<file path="src/rtl/mem_access_ctrl_if.sv">
// Request/response handshake and RAM port bundle for mem_access_ctrl.
// slave = controller side, master = requester/RAM side.
interface mem_access_ctrl_if #(
  parameter int unsigned WIDTH = 32
);
  logic             req_valid_i;
  logic             req_ready_o;
  logic             req_we_i;
  logic [1:0]       req_size_i;
  logic             req_unsigned_i;
  logic [WIDTH-1:0] req_addr_i;
  logic [WIDTH-1:0] req_wdata_i;
  logic             resp_valid_o;
  logic [WIDTH-1:0] resp_rdata_o;
  logic             resp_err_o;
  logic [WIDTH-1:0] mem_a_o;
  logic             mem_we_o;
  logic [WIDTH-1:0] mem_wd_o;
  logic [WIDTH-1:0] mem_rd_i;

  modport slave (
    input  req_valid_i, req_we_i, req_size_i, req_unsigned_i, req_addr_i,
           req_wdata_i, mem_rd_i,
    output req_ready_o, resp_valid_o, resp_rdata_o, resp_err_o,
           mem_a_o, mem_we_o, mem_wd_o
  );

  modport master (
    output req_valid_i, req_we_i, req_size_i, req_unsigned_i, req_addr_i,
           req_wdata_i, mem_rd_i,
    input  req_ready_o, resp_valid_o, resp_rdata_o, resp_err_o,
           mem_a_o, mem_we_o, mem_wd_o
  );
endinterface

</file>
<file path="src/rtl/mem_access_ctrl.sv">
// Single-access load/store controller with byte/half read-modify-write.
// Optional misalignment trap: define MEM_ACCESS_MISALIGN_TRAP_EN.
module mem_access_ctrl #(
  parameter int unsigned WIDTH = 32
) (
  input  logic             clk_i,
  input  logic             rst_ni,
  mem_access_ctrl_if.slave bus
);

  typedef enum logic [1:0] {IDLE, READ, WRITE, RESP} state_e;

  state_e           state_q, state_d;
  logic             we_q, we_d;
  logic [1:0]       size_q, size_d;
  logic             uns_q, uns_d;
  logic             err_q, err_d;
  logic [WIDTH-1:0] addr_q, addr_d;
  logic [WIDTH-1:0] wdata_q, wdata_d;
  logic [WIDTH-1:0] cap_q, cap_d;

  logic             ready;
  logic             resp_valid;
  logic             resp_err;
  logic [WIDTH-1:0] resp_rdata;
  logic [WIDTH-1:0] mem_a;
  logic             mem_we;
  logic [WIDTH-1:0] mem_wd;
  logic [WIDTH-1:0] ld_ext;
  logic             misalign;

`ifdef MEM_ACCESS_MISALIGN_TRAP_EN
  assign misalign = ((bus.req_size_i == 2'b01) && bus.req_addr_i[0])
                 || ((bus.req_size_i == 2'b10) && (bus.req_addr_i[1:0] != 2'b00))
                 ||  (bus.req_size_i == 2'b11);
`else
  assign misalign = 1'b0;
`endif

  always_comb begin
    unique case (size_q)
      2'b00:   ld_ext = {{(WIDTH-8){~uns_q & cap_q[7]}}, cap_q[7:0]};
      2'b01:   ld_ext = {{(WIDTH-16){~uns_q & cap_q[15]}}, cap_q[15:0]};
      default: ld_ext = cap_q;
    endcase
  end

  always_comb begin
    state_d    = state_q;
    we_d       = we_q;
    size_d     = size_q;
    uns_d      = uns_q;
    err_d      = err_q;
    addr_d     = addr_q;
    wdata_d    = wdata_q;
    cap_d      = cap_q;
    ready      = 1'b0;
    resp_valid = 1'b0;
    resp_err   = 1'b0;
    resp_rdata = '0;
    mem_a      = '0;
    mem_we     = 1'b0;
    mem_wd     = '0;

    unique case (state_q)
      IDLE: begin
        ready = 1'b1;
        if (bus.req_valid_i) begin
          we_d    = bus.req_we_i;
          size_d  = bus.req_size_i;
          uns_d   = bus.req_unsigned_i;
          addr_d  = bus.req_addr_i;
          wdata_d = bus.req_wdata_i;
          err_d   = misalign;
          // Sub-word stores must fetch the surrounding word before writing it back.
          if (misalign)
            state_d = RESP;
          else if (bus.req_we_i && (bus.req_size_i[1] == 1'b0))
            state_d = READ;
          else if (bus.req_we_i)
            state_d = WRITE;
          else
            state_d = READ;
        end
      end
      READ: begin
        mem_a   = addr_q;
        cap_d   = bus.mem_rd_i;
        state_d = we_q ? WRITE : RESP;
      end
      WRITE: begin
        mem_a  = addr_q;
        mem_we = 1'b1;
        unique case (size_q)
          2'b00:   mem_wd = {cap_q[WIDTH-1:8], wdata_q[7:0]};
          2'b01:   mem_wd = {cap_q[WIDTH-1:16], wdata_q[15:0]};
          default: mem_wd = wdata_q;
        endcase
        state_d = RESP;
      end
      RESP: begin
        resp_valid = 1'b1;
        resp_err   = err_q;
        if (!we_q && !err_q) resp_rdata = ld_ext;
        state_d = IDLE;
      end
      default: state_d = IDLE;
    endcase
  end

  always_ff @(posedge clk_i or negedge rst_ni) begin
    if (!rst_ni) begin
      state_q <= IDLE;
      we_q    <= 1'b0;
      size_q  <= '0;
      uns_q   <= 1'b0;
      err_q   <= 1'b0;
      addr_q  <= '0;
      wdata_q <= '0;
      cap_q   <= '0;
    end else begin
      state_q <= state_d;
      we_q    <= we_d;
      size_q  <= size_d;
      uns_q   <= uns_d;
      err_q   <= err_d;
      addr_q  <= addr_d;
      wdata_q <= wdata_d;
      cap_q   <= cap_d;
    end
  end

  assign bus.req_ready_o  = ready;
  assign bus.resp_valid_o = resp_valid;
  assign bus.resp_err_o   = resp_err;
  assign bus.resp_rdata_o = resp_rdata;
  assign bus.mem_a_o      = mem_a;
  assign bus.mem_we_o     = mem_we;
  assign bus.mem_wd_o     = mem_wd;

endmodule

</file>
<file path="src/flat_wrapper.sv">
// flat-port wrapper written by rule: the top's interface ports become plain ports
module mem_access_ctrl_flat 
#(
  parameter int unsigned WIDTH = 32
)
  (clk_i, rst_ni, bus_req_valid_i, bus_req_we_i, bus_req_size_i, bus_req_unsigned_i, bus_req_addr_i, bus_req_wdata_i, bus_mem_rd_i, bus_req_ready_o, bus_resp_valid_o, bus_resp_rdata_o, bus_resp_err_o, bus_mem_a_o, bus_mem_we_o, bus_mem_wd_o);
  mem_access_ctrl_if #(.WIDTH(WIDTH)) bus_i ();
  input  logic clk_i;
  input  logic rst_ni;
  input wire logic [$bits(bus_i.req_valid_i)-1:0] bus_req_valid_i;
  input wire logic [$bits(bus_i.req_we_i)-1:0] bus_req_we_i;
  input wire logic [$bits(bus_i.req_size_i)-1:0] bus_req_size_i;
  input wire logic [$bits(bus_i.req_unsigned_i)-1:0] bus_req_unsigned_i;
  input wire logic [$bits(bus_i.req_addr_i)-1:0] bus_req_addr_i;
  input wire logic [$bits(bus_i.req_wdata_i)-1:0] bus_req_wdata_i;
  input wire logic [$bits(bus_i.mem_rd_i)-1:0] bus_mem_rd_i;
  output wire logic [$bits(bus_i.req_ready_o)-1:0] bus_req_ready_o;
  output wire logic [$bits(bus_i.resp_valid_o)-1:0] bus_resp_valid_o;
  output wire logic [$bits(bus_i.resp_rdata_o)-1:0] bus_resp_rdata_o;
  output wire logic [$bits(bus_i.resp_err_o)-1:0] bus_resp_err_o;
  output wire logic [$bits(bus_i.mem_a_o)-1:0] bus_mem_a_o;
  output wire logic [$bits(bus_i.mem_we_o)-1:0] bus_mem_we_o;
  output wire logic [$bits(bus_i.mem_wd_o)-1:0] bus_mem_wd_o;
  assign bus_i.req_valid_i = bus_req_valid_i;
  assign bus_i.req_we_i = bus_req_we_i;
  assign bus_i.req_size_i = bus_req_size_i;
  assign bus_i.req_unsigned_i = bus_req_unsigned_i;
  assign bus_i.req_addr_i = bus_req_addr_i;
  assign bus_i.req_wdata_i = bus_req_wdata_i;
  assign bus_i.mem_rd_i = bus_mem_rd_i;
  assign bus_req_ready_o = bus_i.req_ready_o;
  assign bus_resp_valid_o = bus_i.resp_valid_o;
  assign bus_resp_rdata_o = bus_i.resp_rdata_o;
  assign bus_resp_err_o = bus_i.resp_err_o;
  assign bus_mem_a_o = bus_i.mem_a_o;
  assign bus_mem_we_o = bus_i.mem_we_o;
  assign bus_mem_wd_o = bus_i.mem_wd_o;
  mem_access_ctrl #(.WIDTH(WIDTH)) u_core (.clk_i(clk_i), .rst_ni(rst_ni), .bus(bus_i));
endmodule
</file>
<file path="config.mk">
export PLATFORM = ihp-sg13g2
export DESIGN_NAME = mem_access_ctrl_flat
export DESIGN_NICKNAME = d
export VERILOG_FILES = /design/src/rtl/mem_access_ctrl_if.sv /design/src/rtl/mem_access_ctrl.sv /design/src/flat_wrapper.sv
export SDC_FILE = /design/constraint.sdc
export NUM_CORES = 1
export LEC_CHECK = 0
export ABC_AREA = 1
export BUFFER_PORTS_ARGS = -buffer_cell sg13g2_buf_2
export CAP_MARGIN = 20
export CORE_MARGIN = 20
export CORE_UTILIZATION = 46
export CTS_CLUSTER_DIAMETER = 200
export CTS_CLUSTER_SIZE = 4
export DETAILED_ROUTE_END_ITERATION = 7
export PLACE_DENSITY = 0.78
export RECOVER_POWER = 100
export SLEW_MARGIN = 20
export SYNTH_ARGS = -nofsm -noshare
export SYNTH_HDL_FRONTEND = slang
export SYNTH_SLANG_ARGS = --single-unit
</file>
<file path="constraint.sdc">
create_clock -name clk_i -period 0.8 [get_ports clk_i]
set_input_delay 0.04 -clock clk_i [delete_from_list [all_inputs] [get_ports clk_i]]
set_output_delay 0.04 -clock clk_i [all_outputs]
set_load 0.01 [all_outputs]
</file>
# Word-level counts from Yosys, hierarchy flattened

Index checks and enable logic that the tools add are counted.

Register bits after elaboration: 102
Input bits: 103

Bitwise logic cells: 4
Reduce and logical (&&, ||, !) cells: 5
Equality and inequality tests: 5
Mux-type cells: 14

Operators by type and width:

| kind                                          | count |
|---|---|
| two-way mux 32 bit                            | 4 |
| case mux 32 bit (2 select lines)              | 2 |
| case mux 2 bit (4 select lines)               | 1 |
| two-way mux 2 bit                             | 3 |
| == test 2 x 1 -> 1 bit, second input constant | 2 |
| == test 2 bit, second input constant          | 2 |
| logical NOT 2 bit                             | 2 |
| two-way mux 1 bit                             | 4 |
| bitwise AND 1 bit                             | 2 |
| inequality test 2 bit, second input constant  | 1 |
| inverter 1 bit                                | 2 |
| AND reduction 2 bit                           | 1 |
| OR reduction 2 bit                            | 1 |
| logical AND 1 bit                             | 1 |

# Depth between registers and ports, before layout

Gate-level depths: netlist of the first run.

Word-level depth: 5
Gate-level depth with buffers: 7

# Worst setup path after synthesis of the first run

OpenSTA, ideal clock, no wires.

Kind: reg2reg
Start point: reg u_core.state_q[0]
End point: reg u_core.addr_q[25]
Period minus slack after synthesis: 0.824 ns
Slack: -0.024 ns
Setup time: 0.126 ns
Required time: 0.674 ns
Buffers on the path: 4
Cell stages (with the launch flop): 8
Arrival: 0.698 ns
Cells stage by stage: dfrbpq_1 -> buf_8 -> nor2_2 -> nand2_2 -> buf_8 -> buf_16 -> buf_8 -> o21ai_1

Word-level cells in the longest chain between the ends: 2

Ends and longest elaborated chain:

| element                              | line                   | RTL |
|---|---|---|
| start: declaration                   | mem_access_ctrl.sv:13  | `state_e state_q, state_d;` |
| start signal: assignment             | mem_access_ctrl.sv:122 | `state_q <= state_d;` |
| logical NOT 2 bit                    | mem_access_ctrl.sv:65  | `unique case (state_q)` |
| AND reduction 2 bit (no source line) | n/a                    |  |
| end signal: assignment               | mem_access_ctrl.sv:127 | `addr_q <= addr_d;` |
| end: declaration                     | mem_access_ctrl.sv:18  | `logic [WIDTH-1:0] addr_q, addr_d;` |

Every way passes these cells.
A chain may end at the register's enable or synchronous reset.

# Worst setup path after layout of the first run

Start point: reg u_core.state_q[1]
End point: out bus_mem_wd_o[16]

Word-level cells in the longest chain between the ends: 2

Ends and longest elaborated chain:

| element            | line                  | RTL |
|---|---|---|
| == test 2 bit      | mem_access_ctrl.sv:65 |  |
| two-way mux 32 bit | mem_access_ctrl.sv:65 |  |
| end: declaration   | flat_wrapper.sv:23    | `output wire logic [$bits(bus_i.mem_wd_o)-1:0] bus_mem_wd_o;` |

Every way passes these cells.

==> impl_metrics.yaml, run 1 <==
cells_and_area:
  instances_no_fill: 1014
  fin_nets: 1109
  area_growth_pct: 63.9
  drive_gt1_frac: 0.385
  final_area_mm2: 0.0151
  antenna_cells: 0
grt:
  grt_pass1_wl_um: 40700
  grt-ovfl-total: 0
  grt_util_all_layers: 0.109
  gr-usage-metal4: 0.00284
  antenna_found_initial: 0
  grt_max_degree: 17
  busiest_layer: "Metal2"
  metal3_usage: 0.158
  grt_pass1_vias: 5511
  grtUsagemetal2: 0.291
clock_network:
  root_buffer: "buf_8"
  clk_latency_ns: 0.30
  cts_buffer_depth: 2
  cts_tree: "done"
  numCtsBuffers: 17
  cts.sinks: 102
  h-tree-depth: 4
  clk_pin_slew_ns: 0.03
floorplan:
  die_y_um: 182
  coreArea_mm2: 0.0192
  io-pin-count: 203
  rows: 36
  tapCellCount: 0
  dieWidth_um: 182
  die_area_mm2: 0.0330
  initial_core_util: 0.481
place:
  dpl.hpwl_um: 18800
  portBuffers: 201
  dpl-instance-area_mm2: 0.0117
  numPlacedInstances: 860
  gp_congestion: 0.604
sta:
  rsz0062_at_grt: "true"
  worst_slack_ns: -0.356
  fmax_mhz: 865
  slew_headroom: 0.900
  setup_violations: 193
  skew_ns: 0.0103
  report.final.slew_viol_count: 0
  fin_setup_tns_ns: -44.57
  fin_crit_sh: 1.45
  tightestPinTransition_ns: 0.250
  timing.final.crit_period_ns: 1.16
  finalHoldViolations: 0
  fanout_violations: 1
route:
  drtPass1Iterations: 4
  routedWlPerCell_um: 27.8
  route.detailed.drc: 0
  drtIter0Drc: 345
  antenna_left: 0
  vias: 5676
  routed_via_density: 5.60
  wl_um: 28200
worst_setup_path:
  critical_path_required_ns: 0.76
  cp.arrival_ns: 1.12
  crit_path_start_kind: "flop"
  path_class: "reg -> out"
  worstPathMaxFanout: 5
  r2r_cells: 8
  end_kind: "primary output"
logic_synthesis:
  yosys_warnings: 1
  synth_area_mm2: 0.00923
  ys_ff_latch: 102
  synthTopCellsByCount: "dfrbpq_1 (102), inv_1 (96), nand2_1 (94)"
  syn_inst: 597
  synth.most_common_cell: "dfrbpq_1"
  synth.avg_cell_area_um2: 15.5
  synth_cell_types: 21
  netlist.area_leader.share: 0.541
  synth_area_leaders: "dfrbpq_1 (54%), o21ai_1 (8.7%), a21oi_1 (7.6%), nand2_1 (7.4%), inv_1 (5.7%)"
  synth_nets: 700
  synth-main-ff-cell: "dfrbpq_1"
  yosysSeqAreaShare: 0.541
  yosys.area.top_type: "dfrbpq_1"
power_and_ir_drop:
  ir_worst_vdd_mv: 22.1
  intPower_mw: 18.9
  clkPwrFrac: 0.172
  combPwrFrac: 0.405
  power.net_switching_mw: 7.48
  switching_share: 0.283
  pwr_density_cell_mw_per_mm2: 1750
  p_seq_frac: 0.423
  leakage_nw: 427
job:
  maxCapViolCount: 0
status:
  status: "complete, but fails checks"
  violations: "max-fanout violations, negative setup slack"
min_path:
  min_path_type: "in -> async"
==> path summary, 6_finish.rpt <==
kind / start / slack [ns] / to
min in group clk_i: bus_req_valid_i / 0.13 / u_core.addr_q[23]$_DFFE_PN0P_
max in group asynchronous: rst_ni / 0.18 / u_core.cap_q[7]$_DFFE_PN0P_
hold reg to reg: u_core.wdata_q[2]$_DFFE_PN0P_ / 0.29 / u_core.wdata_q[2]$_DFFE_PN0P_
hold / removal: rst_ni / 0.08 / u_core.addr_q[26]$_DFFE_PN0P_
setup / recovery: u_core.state_q[1]$_DFFE_PN0P_ / -0.36 / bus_mem_wd_o[16]
setup reg to reg: u_core.state_q[0]$_DFFE_PN0P_ / -0.29 / u_core.wdata_q[29]$_DFFE_PN0P_
==> state kept, by name, summed over array words and instances, names as in the netlist <==
register        count
u_core.cap_q       32
u_core.addr_q      32
u_core.state_q      2
u_core.size_q       2
u_core.we_q         1
u_core.uns_q        1
u_core.wdata_q     32
==> worst max-delay path: stages, from the launching register on <==
cell and delay, ns:
dfrbpq_2 0.20, inv_4 0.04, nor2_2 0.10, buf_8 0.12, buf_8 0.07, o21ai_1 0.09, a21oi_2 0.10, buf_2 0.11
==> timing repair <==
action / 4_1_cts / 5_1_grt
endpoints found under the setup margin: 189 / 180
hold buffers: 101 / 0
pin swaps: 6 / 7
endpoints found under the hold margin: 102 / 0
gates resized for setup: 78 / 96
setup buffers: 17 / 11
==> metal layers <==
metal | routed length (um) | share of wire
Metal4 | 1650 | 0.058
Metal5 | 0 | 0
Metal2 | 15200 | 0.54
Metal3 | 11300 | 0.40
==> power by group through the flow <==
stage	Sequential, mW	Combinational, mW	Clock, mW
after global routing	11.3	11.5	4.80
after global placement	11.1	7.34	0
after detailed placement	11.1	7.66	0
after CTS	11.1	9.26	4.60
final	11.2	10.7	4.54
after floorplan	10.8	4.75	0
==> area by class of cell <==
class | instances | area (um2)
clock buffer | 17 | 749
inverter | 97 | 544
tie | 1 | 7.26
multi-input combinational | 356 | 3440
fill | 719 | 4070
timing repair buffer | 431 | 5330
clock inverter | 10 | 54.4
sequential | 102 | 5010
==> through the flow <==
| step | total power [mW] | util | hold slack (ns) | worst slack [ns] |
|---|---|---|---|---|
| floorplan | 15.5 | - | 0.137 | -0.0238 |
| global placement | 18.4 | 0.607 | 0.213 | -0.0957 |
| detailed placement | 18.8 | 0.608 | 0.217 | -0.249 |
| CTS | 25.0 | 0.766 | 0.0113 | -0.346 |
| global route | 27.6 | 0.788 | 0.104 | -0.391 |
| finish | 26.4 | 0.788 | 0.0794 | -0.356 |
==> cells by family (layout without fill, tap and decap cells) <==
logic type | count (synthesis) | in the layout | synth area share
AO/OA/AOI/OAI | 166 | 166 | 0.163
flip-flops | 102 | 102 | 0.541
AND/OR/NAND/NOR | 182 | 182 | 0.156
multiplexers | 8 | 8 | 0.0157
other | 1 | 1 | 0.000786
buffers and inverters | 138 | 555 | 0.123
==> cells in the final DEF, fill, tap and decap left out, types with 2 or more instances in the layout <==
master,netlist,routed
nor2_1,29,18
dfrbpq_2,0,5
nor2b_2,0,34
buf_4,8,20
buf_1,4,54
inv_1,96,102
a21oi_1,77,45
buf_2,17,217
buf_8,11,35
buf_16,1,21
a21oi_2,0,32
dlygate4sd3_1,0,101
nand2_2,4,7
mux2_1,8,8
nor2b_1,48,14
dfrbpq_1,102,97
o21ai_1,89,89
inv_2,1,3
nor2_2,3,14
nand2_1,94,91
inv_4,0,2
Power figures use the tool's default switching activity.
==> run 2, diff against run 1 <==
- CORE_ASPECT_RATIO: default -> 0.9
- SKIP_LAST_GASP: default -> 1
==> run 2 against run 1 <==
The flow still finishes with violations (max-fanout violations, negative setup slack). Hold slack better by 0.075 ns. Sequential power barely moved. Power is 14% higher. Register-to-register slack worse by 0.17 ns. Design area grew 10%. Core utilization increased by 8.3 points. Combinational power is 32% higher. Die area is essentially flat. Clock skew shrank 0.0052 ns. Via count up 15%. Non-clock buffer count up 26. Critical endpoint is now bus_mem_wd_o[29]. Largest cell class unchanged.
==> impl_metrics.yaml, run 2 (synthesis results as in run 1) <==
status:
  status: "complete, but fails checks"
  violations: "max-fanout violations, negative setup slack"
power_and_ir_drop:
  p_seq_frac: 0.377
  pwr_density_cell_mw_per_mm2: 1810
  power.net_switching_mw: 9.13
  combPwrFrac: 0.467
  leakage_nw: 393
  ir_worst_vdd_mv: 137
  intPower_mw: 21.1
  switching_share: 0.302
  clkPwrFrac: 0.156
  design_power_total_mw: 30.2
cells_and_area:
  area_growth_pct: 80.3
  top_regs: "u_core.addr_q (32), u_core.cap_q (32), u_core.wdata_q (32)"
  layout_commonest_cell: "buf_2"
  fillers: 488
  multi_input_area_mm2: 0.00353
  fin_nets: 1135
  antenna_cells: 0
  most-common-layout-cells: "buf_2 (220), dlygate4sd3_1 (102), inv_1 (101)"
  drive_gt1_frac: 0.426
  regArea_mm2: 0.00500
  final_area_mm2: 0.0166
sta:
  fanout_violations: 1
  worst_slack_ns: -0.485
  report.final.slew_viol_count: 0
  slew_headroom: 0.885
  finalHoldViolations: 0
  skew_ns: 0.00513
  fin_setup_tns_ns: -67.98
  fin_crit_sh: 1.61
  setup_violations: 253
  timing.final.crit_period_ns: 1.28
  rsz0062_at_grt: "true"
  tightestPinTransition_ns: 0.288
  fmax_mhz: 778
route:
  vias: 6512
  wl_um: 36200
  routed_via_density: 6.26
  drtIter0Drc: 520
  route.detailed.drc: 0
  drtPass1Iterations: 4
  antenna_left: 0
  routedWlPerCell_um: 34.8
worst_setup_path:
  cp_common_cell: "buf_8"
  path_cells: "inv_4 > nor2_2 > buf_8 > buf_8 > o21ai_1 > a21oi_1 > buf_2"
  path_class: "reg -> out"
  worstPathMaxFanout: 7
  crit_path_start_kind: "flop"
  crit_slowest_cell: "dfrbpq_2"
  critical_path_required_ns: 0.76
  end_kind: "primary output"
  cp.arrival_ns: 1.24
  cp_slowest_stage_delay_ns: 0.22
clock_network:
  cts.sinks: 102
  h-tree-depth: 4
  cts_buffer_depth: 2
  numCtsBuffers: 17
  root_buffer: "buf_8"
  clk_latency_ns: 0.30
  cts_tree: "done"
  clk_pin_slew_ns: 0.03
min_path:
  min_path_type: "in -> reg"
floorplan:
  die_area_mm2: 0.0330
  io-pin-count: 203
  die_y_um: 174
  dieWidth_um: 189
  coreArea_mm2: 0.0191
  tapCellCount: 0
  rows: 34
  initial_core_util: 0.483
place:
  dpl-instance-area_mm2: 0.0116
  portBuffers: 201
  gp_congestion: 0.563
  dpl.hpwl_um: 19700
job:
  maxCapViolCount: 0
grt:
  gr-usage-metal4: 0.0101
  grt_max_degree: 17
  antenna_found_initial: 0
  grt_pass1_vias: 5847
  grt_util_all_layers: 0.119
  busiest_layer: "Metal2"
  grt-ovfl-total: 0
  metal3_usage: 0.149
  grtUsagemetal2: 0.342
  grt_pass1_wl_um: 44500
-- run 2: repair_timing --
item                       CTS  global route
pin swaps                   13            21
hold buffers               102             0
resized for setup          153           123
setup endpoints to repair  185           200
setup buffers               24            26
hold endpoints to repair   102             0
-- run 2: critical path: cells and delay by family (launching register included) --
| kind | cells | cell delay, ns |
|---|---|---|
| DFF | 1 | 0.22 |
| AOI/OAI and AO/OA | 2 | 0.20 |
| buffers and inverters | 4 | 0.38 |
| and+or+nand+nor | 1 | 0.15 |
-- run 2: metal layers --
layer	routed length [um]	vias up
Metal3	12600	521
Metal5	17	-
Metal2	19000	3153
Metal1	-	2833
Metal4	4610	5
-- run 2: worst paths after layout --
kind	from	end	slack (ns)	cells after the start
setup / recovery	u_core.state_q[1]$_DFFE_PN0P_	bus_mem_wd_o[29]	-0.48	7
hold / removal	bus_req_valid_i	u_core.addr_q[10]$_DFFE_PN0P_	0.15	5
setup reg to reg	u_core.state_q[0]$_DFFE_PN0P_	u_core.addr_q[7]$_DFFE_PN0P_	-0.46	8
hold reg to reg	u_core.wdata_q[6]$_DFFE_PN0P_	u_core.wdata_q[6]$_DFFE_PN0P_	0.29	2
max in group asynchronous	rst_ni	u_core.wdata_q[28]$_DFFE_PN0P_	-0.11	4
min in group asynchronous	rst_ni	u_core.addr_q[30]$_DFFE_PN0P_	0.43	2
-- run 2: area by class of cell --
type	instances	share of cell area
inverter	97	0.0342
clock buffer	17	0.0450
tie	1	0.000436
sequential	102	0.301
clock inverter	10	0.00327
multi-input combinational	356	0.212
timing repair buffer	457	0.404
-- run 2: power by group through the flow --
stage,Combinational (mW),Clock (mW),Sequential (mW)
global route,14.8,4.89,11.5
detailed placement,7.65,0,11.1
CTS,10.8,4.62,11.1
floorplan,4.75,0,10.8
finish,14.1,4.71,11.4
global placement,7.38,0,11.1
-- run 2: per-stage QoR --
step / utilization / std cells / hold WS, ns / worst slack (ns)
final: 0.871 / 1040 / 0.154 / -0.485
after detailed placement: 0.608 / 870 / 0.217 / -0.233
after global placement: 0.608 / 869 / 0.215 / -0.0825
after global routing: 0.871 / 1040 / 0.145 / -0.528
after CTS: 0.816 / 1021 / 0.0962 / -0.357
after floorplan: - / 597 / 0.137 / -0.0238
==> run 3, diff against run 2 <==
- PLACE_DENSITY: 0.78 -> 0.74
- REMOVE_ABC_BUFFERS: default -> 1
==> run 3 against run 2 <==
Register-to-register slack improved by 0.18 ns. Clock skew is 0.00088 ns higher. Sequential share of layout area increased by 0.58 points. Count of clock-buffer cells in the layout stayed put. Global-route usage is 1.4 points lower. Fmax rose by 10%. The run still ends with max-fanout violations, negative setup slack unresolved. Critical path type unchanged. Critical endpoint is now bus_mem_a_o[11]. Routed wire length shrank 17%.
==> impl_metrics.yaml, run 3 (synthesis results as in run 1) <==
cells_and_area:
  fin_nets: 1107
  fin_util: 0.854
  instances_no_fill: 1012
  antenna_cells: 0
  most-common-layout-cells: "buf_2 (208), inv_1 (102), dlygate4sd3_1 (101)"
  area_growth_pct: 76.9
  drive_gt1_frac: 0.417
  fillers: 575
  layout_commonest_cell: "buf_2"
  top_regs: "u_core.addr_q (32), u_core.cap_q (32), u_core.wdata_q (32)"
place:
  pre_cts_ws_ns: -0.169
  dpl.hpwl_um: 18400
  gp_congestion: 0.594
  portBuffers: 201
  numPlacedInstances: 858
sta:
  slew_headroom: 0.908
  tightestPinTransition_ns: 0.232
  worst_slack_ns: -0.366
  fanout_violations: 1
  rsz0062_at_grt: "true"
  fin_setup_tns_ns: -48.00
  finalHoldViolations: 0
  timing.final.crit_period_ns: 1.17
  fin_crit_sh: 1.46
  report.final.slew_viol_count: 0
  skew_ns: 0.00601
  setup_violations: 184
  fmax_mhz: 858
status:
  status: "complete, but fails checks"
  violations: "max-fanout violations, negative setup slack"
floorplan:
  initial_core_util: 0.483
  die_y_um: 174
  io-pin-count: 203
  rows: 34
  coreArea_mm2: 0.0191
  tapCellCount: 0
  dieWidth_um: 189
  die_area_mm2: 0.0330
grt:
  metal3_usage: 0.165
  antenna_found_initial: 0
  grt-ovfl-total: 0
  gr-usage-metal4: 0.00403
  grt_pass1_wl_um: 40000
  grt_pass1_vias: 5708
  busiest_layer: "Metal2"
  grtUsagemetal2: 0.264
  grt_max_degree: 17
  grt_util_all_layers: 0.105
worst_setup_path:
  r2r_slack_ns: -0.28
  worstPathMaxFanout: 8
  crit_path_start_kind: "flop"
  crit_start: "u_core.state_q[1]$_DFFE_PN0P_"
  cp_slowest_stage_delay_ns: 0.20
  crit_path_end: "bus_mem_a_o[11]"
  path_cells: "inv_4 > nor2_2 > nor2_2 > buf_8 > buf_16 > nor2b_1 > buf_2"
  r2r_cells: 8
  r2r_end: "u_core.addr_q[28]$_DFFE_PN0P_"
  r2r_start: "u_core.state_q[1]$_DFFE_PN0P_"
  cp.arrival_ns: 1.13
  end_kind: "primary output"
  crit_slowest_cell: "dfrbpq_2"
  critical_path_required_ns: 0.76
  path_class: "reg -> out"
  cp_common_cell: "nor2_2"
power_and_ir_drop:
  ir_worst_vdd_mv: 23.2
  leakage_nw: 392
  pwr_density_cell_mw_per_mm2: 1770
clock_network:
  cts.sinks: 102
  cts_tree: "done"
  root_buffer: "buf_8"
  clk_pin_slew_ns: 0.03
  numCtsBuffers: 17
  cts_buffer_depth: 2
  h-tree-depth: 4
  clk_latency_ns: 0.30
route:
  routedWlPerCell_um: 29.9
  route.detailed.drc: 0
  drtPass1Iterations: 4
  wl_um: 30200
  drtIter0Drc: 414
  routed_via_density: 5.63
  antenna_left: 0
  vias: 5695
min_path:
  min_path_type: "in -> async"
job:
  maxCapViolCount: 0
[run 3: how the worst min path moves through the flow]
stage | end | slack [ns] | from
global route | u_core.wdata_q[2]$_DFFE_PN0P_ | 0.28 | rst_ni
floorplan | u_core.addr_q[0]$_DFFE_PN0P_ | 0.14 | rst_ni
global placement | u_core.wdata_q[4]$_DFFE_PN0P_ | 0.22 | bus_req_wdata_i[4]
finish | u_core.wdata_q[2]$_DFFE_PN0P_ | 0.26 | rst_ni
detailed placement | u_core.wdata_q[9]$_DFFE_PN0P_ | 0.22 | bus_req_wdata_i[9]
CTS | u_core.cap_q[19]$_DFFE_PN0P_ | 0.11 | rst_ni
[run 3: timing repair]
item                                    in CTS  in global routing
setup buffers                                7                 21
endpoints found under the setup margin     185                190
resized for setup                           60                195
hold buffers                               101                  0
hold endpoints to repair                   102                  0
pin swaps                                    4                 25
[run 3: where the power goes]
part / internal [mW] / switching [mW] / total (mW)
Combinational: 7.44 / 5.60 / 13.0
Sequential: 10.2 / 1.01 / 11.2
Clock: 3.03 / 1.56 / 4.59
Total: 20.7 / 8.17 / 28.9
[run 3: layout make-up]
type | instances | area, um2 | share of cell area
clock inverters | 10 | 54.4 | 0.00333
tie cells | 1 | 7.26 | 0.000444
flip-flops and latches | 102 | 5000 | 0.306
multi-input cells | 356 | 3550 | 0.218
inverters | 97 | 568 | 0.0348
repair buffers | 429 | 6400 | 0.392
clock buffers | 17 | 749 | 0.0459
[run 3: stage by stage]
stage / total power, mW / hold WS (ns) / cell area, um2
floorplan: 14.7 / 0.137 / 8630
CTS: 25.0 / 0.111 / 14600
finish: 28.9 / 0.255 / 16300
global placement: 18.5 / 0.215 / 11700
detailed placement: 18.8 / 0.217 / 11700
global route: 30.0 / 0.278 / 16300
[run 3: worst max-delay path, delay by kind of cell (launching register included)]
| kind | cells | cell delay (ns) |
|---|---|---|
| and+or+nand+nor | 3 | 0.27 |
| DFF | 1 | 0.20 |
| buffers and inverters | 4 | 0.36 |
[run 3: metal layers]
| metal | vias to the layer above | wire length, um |
|---|---|---|
| Metal1 | 2781 | - |
| Metal3 | 207 | 12500 |
| Metal5 | - | 35 |
| Metal2 | 2702 | 16300 |
| Metal4 | 5 | 1400 |
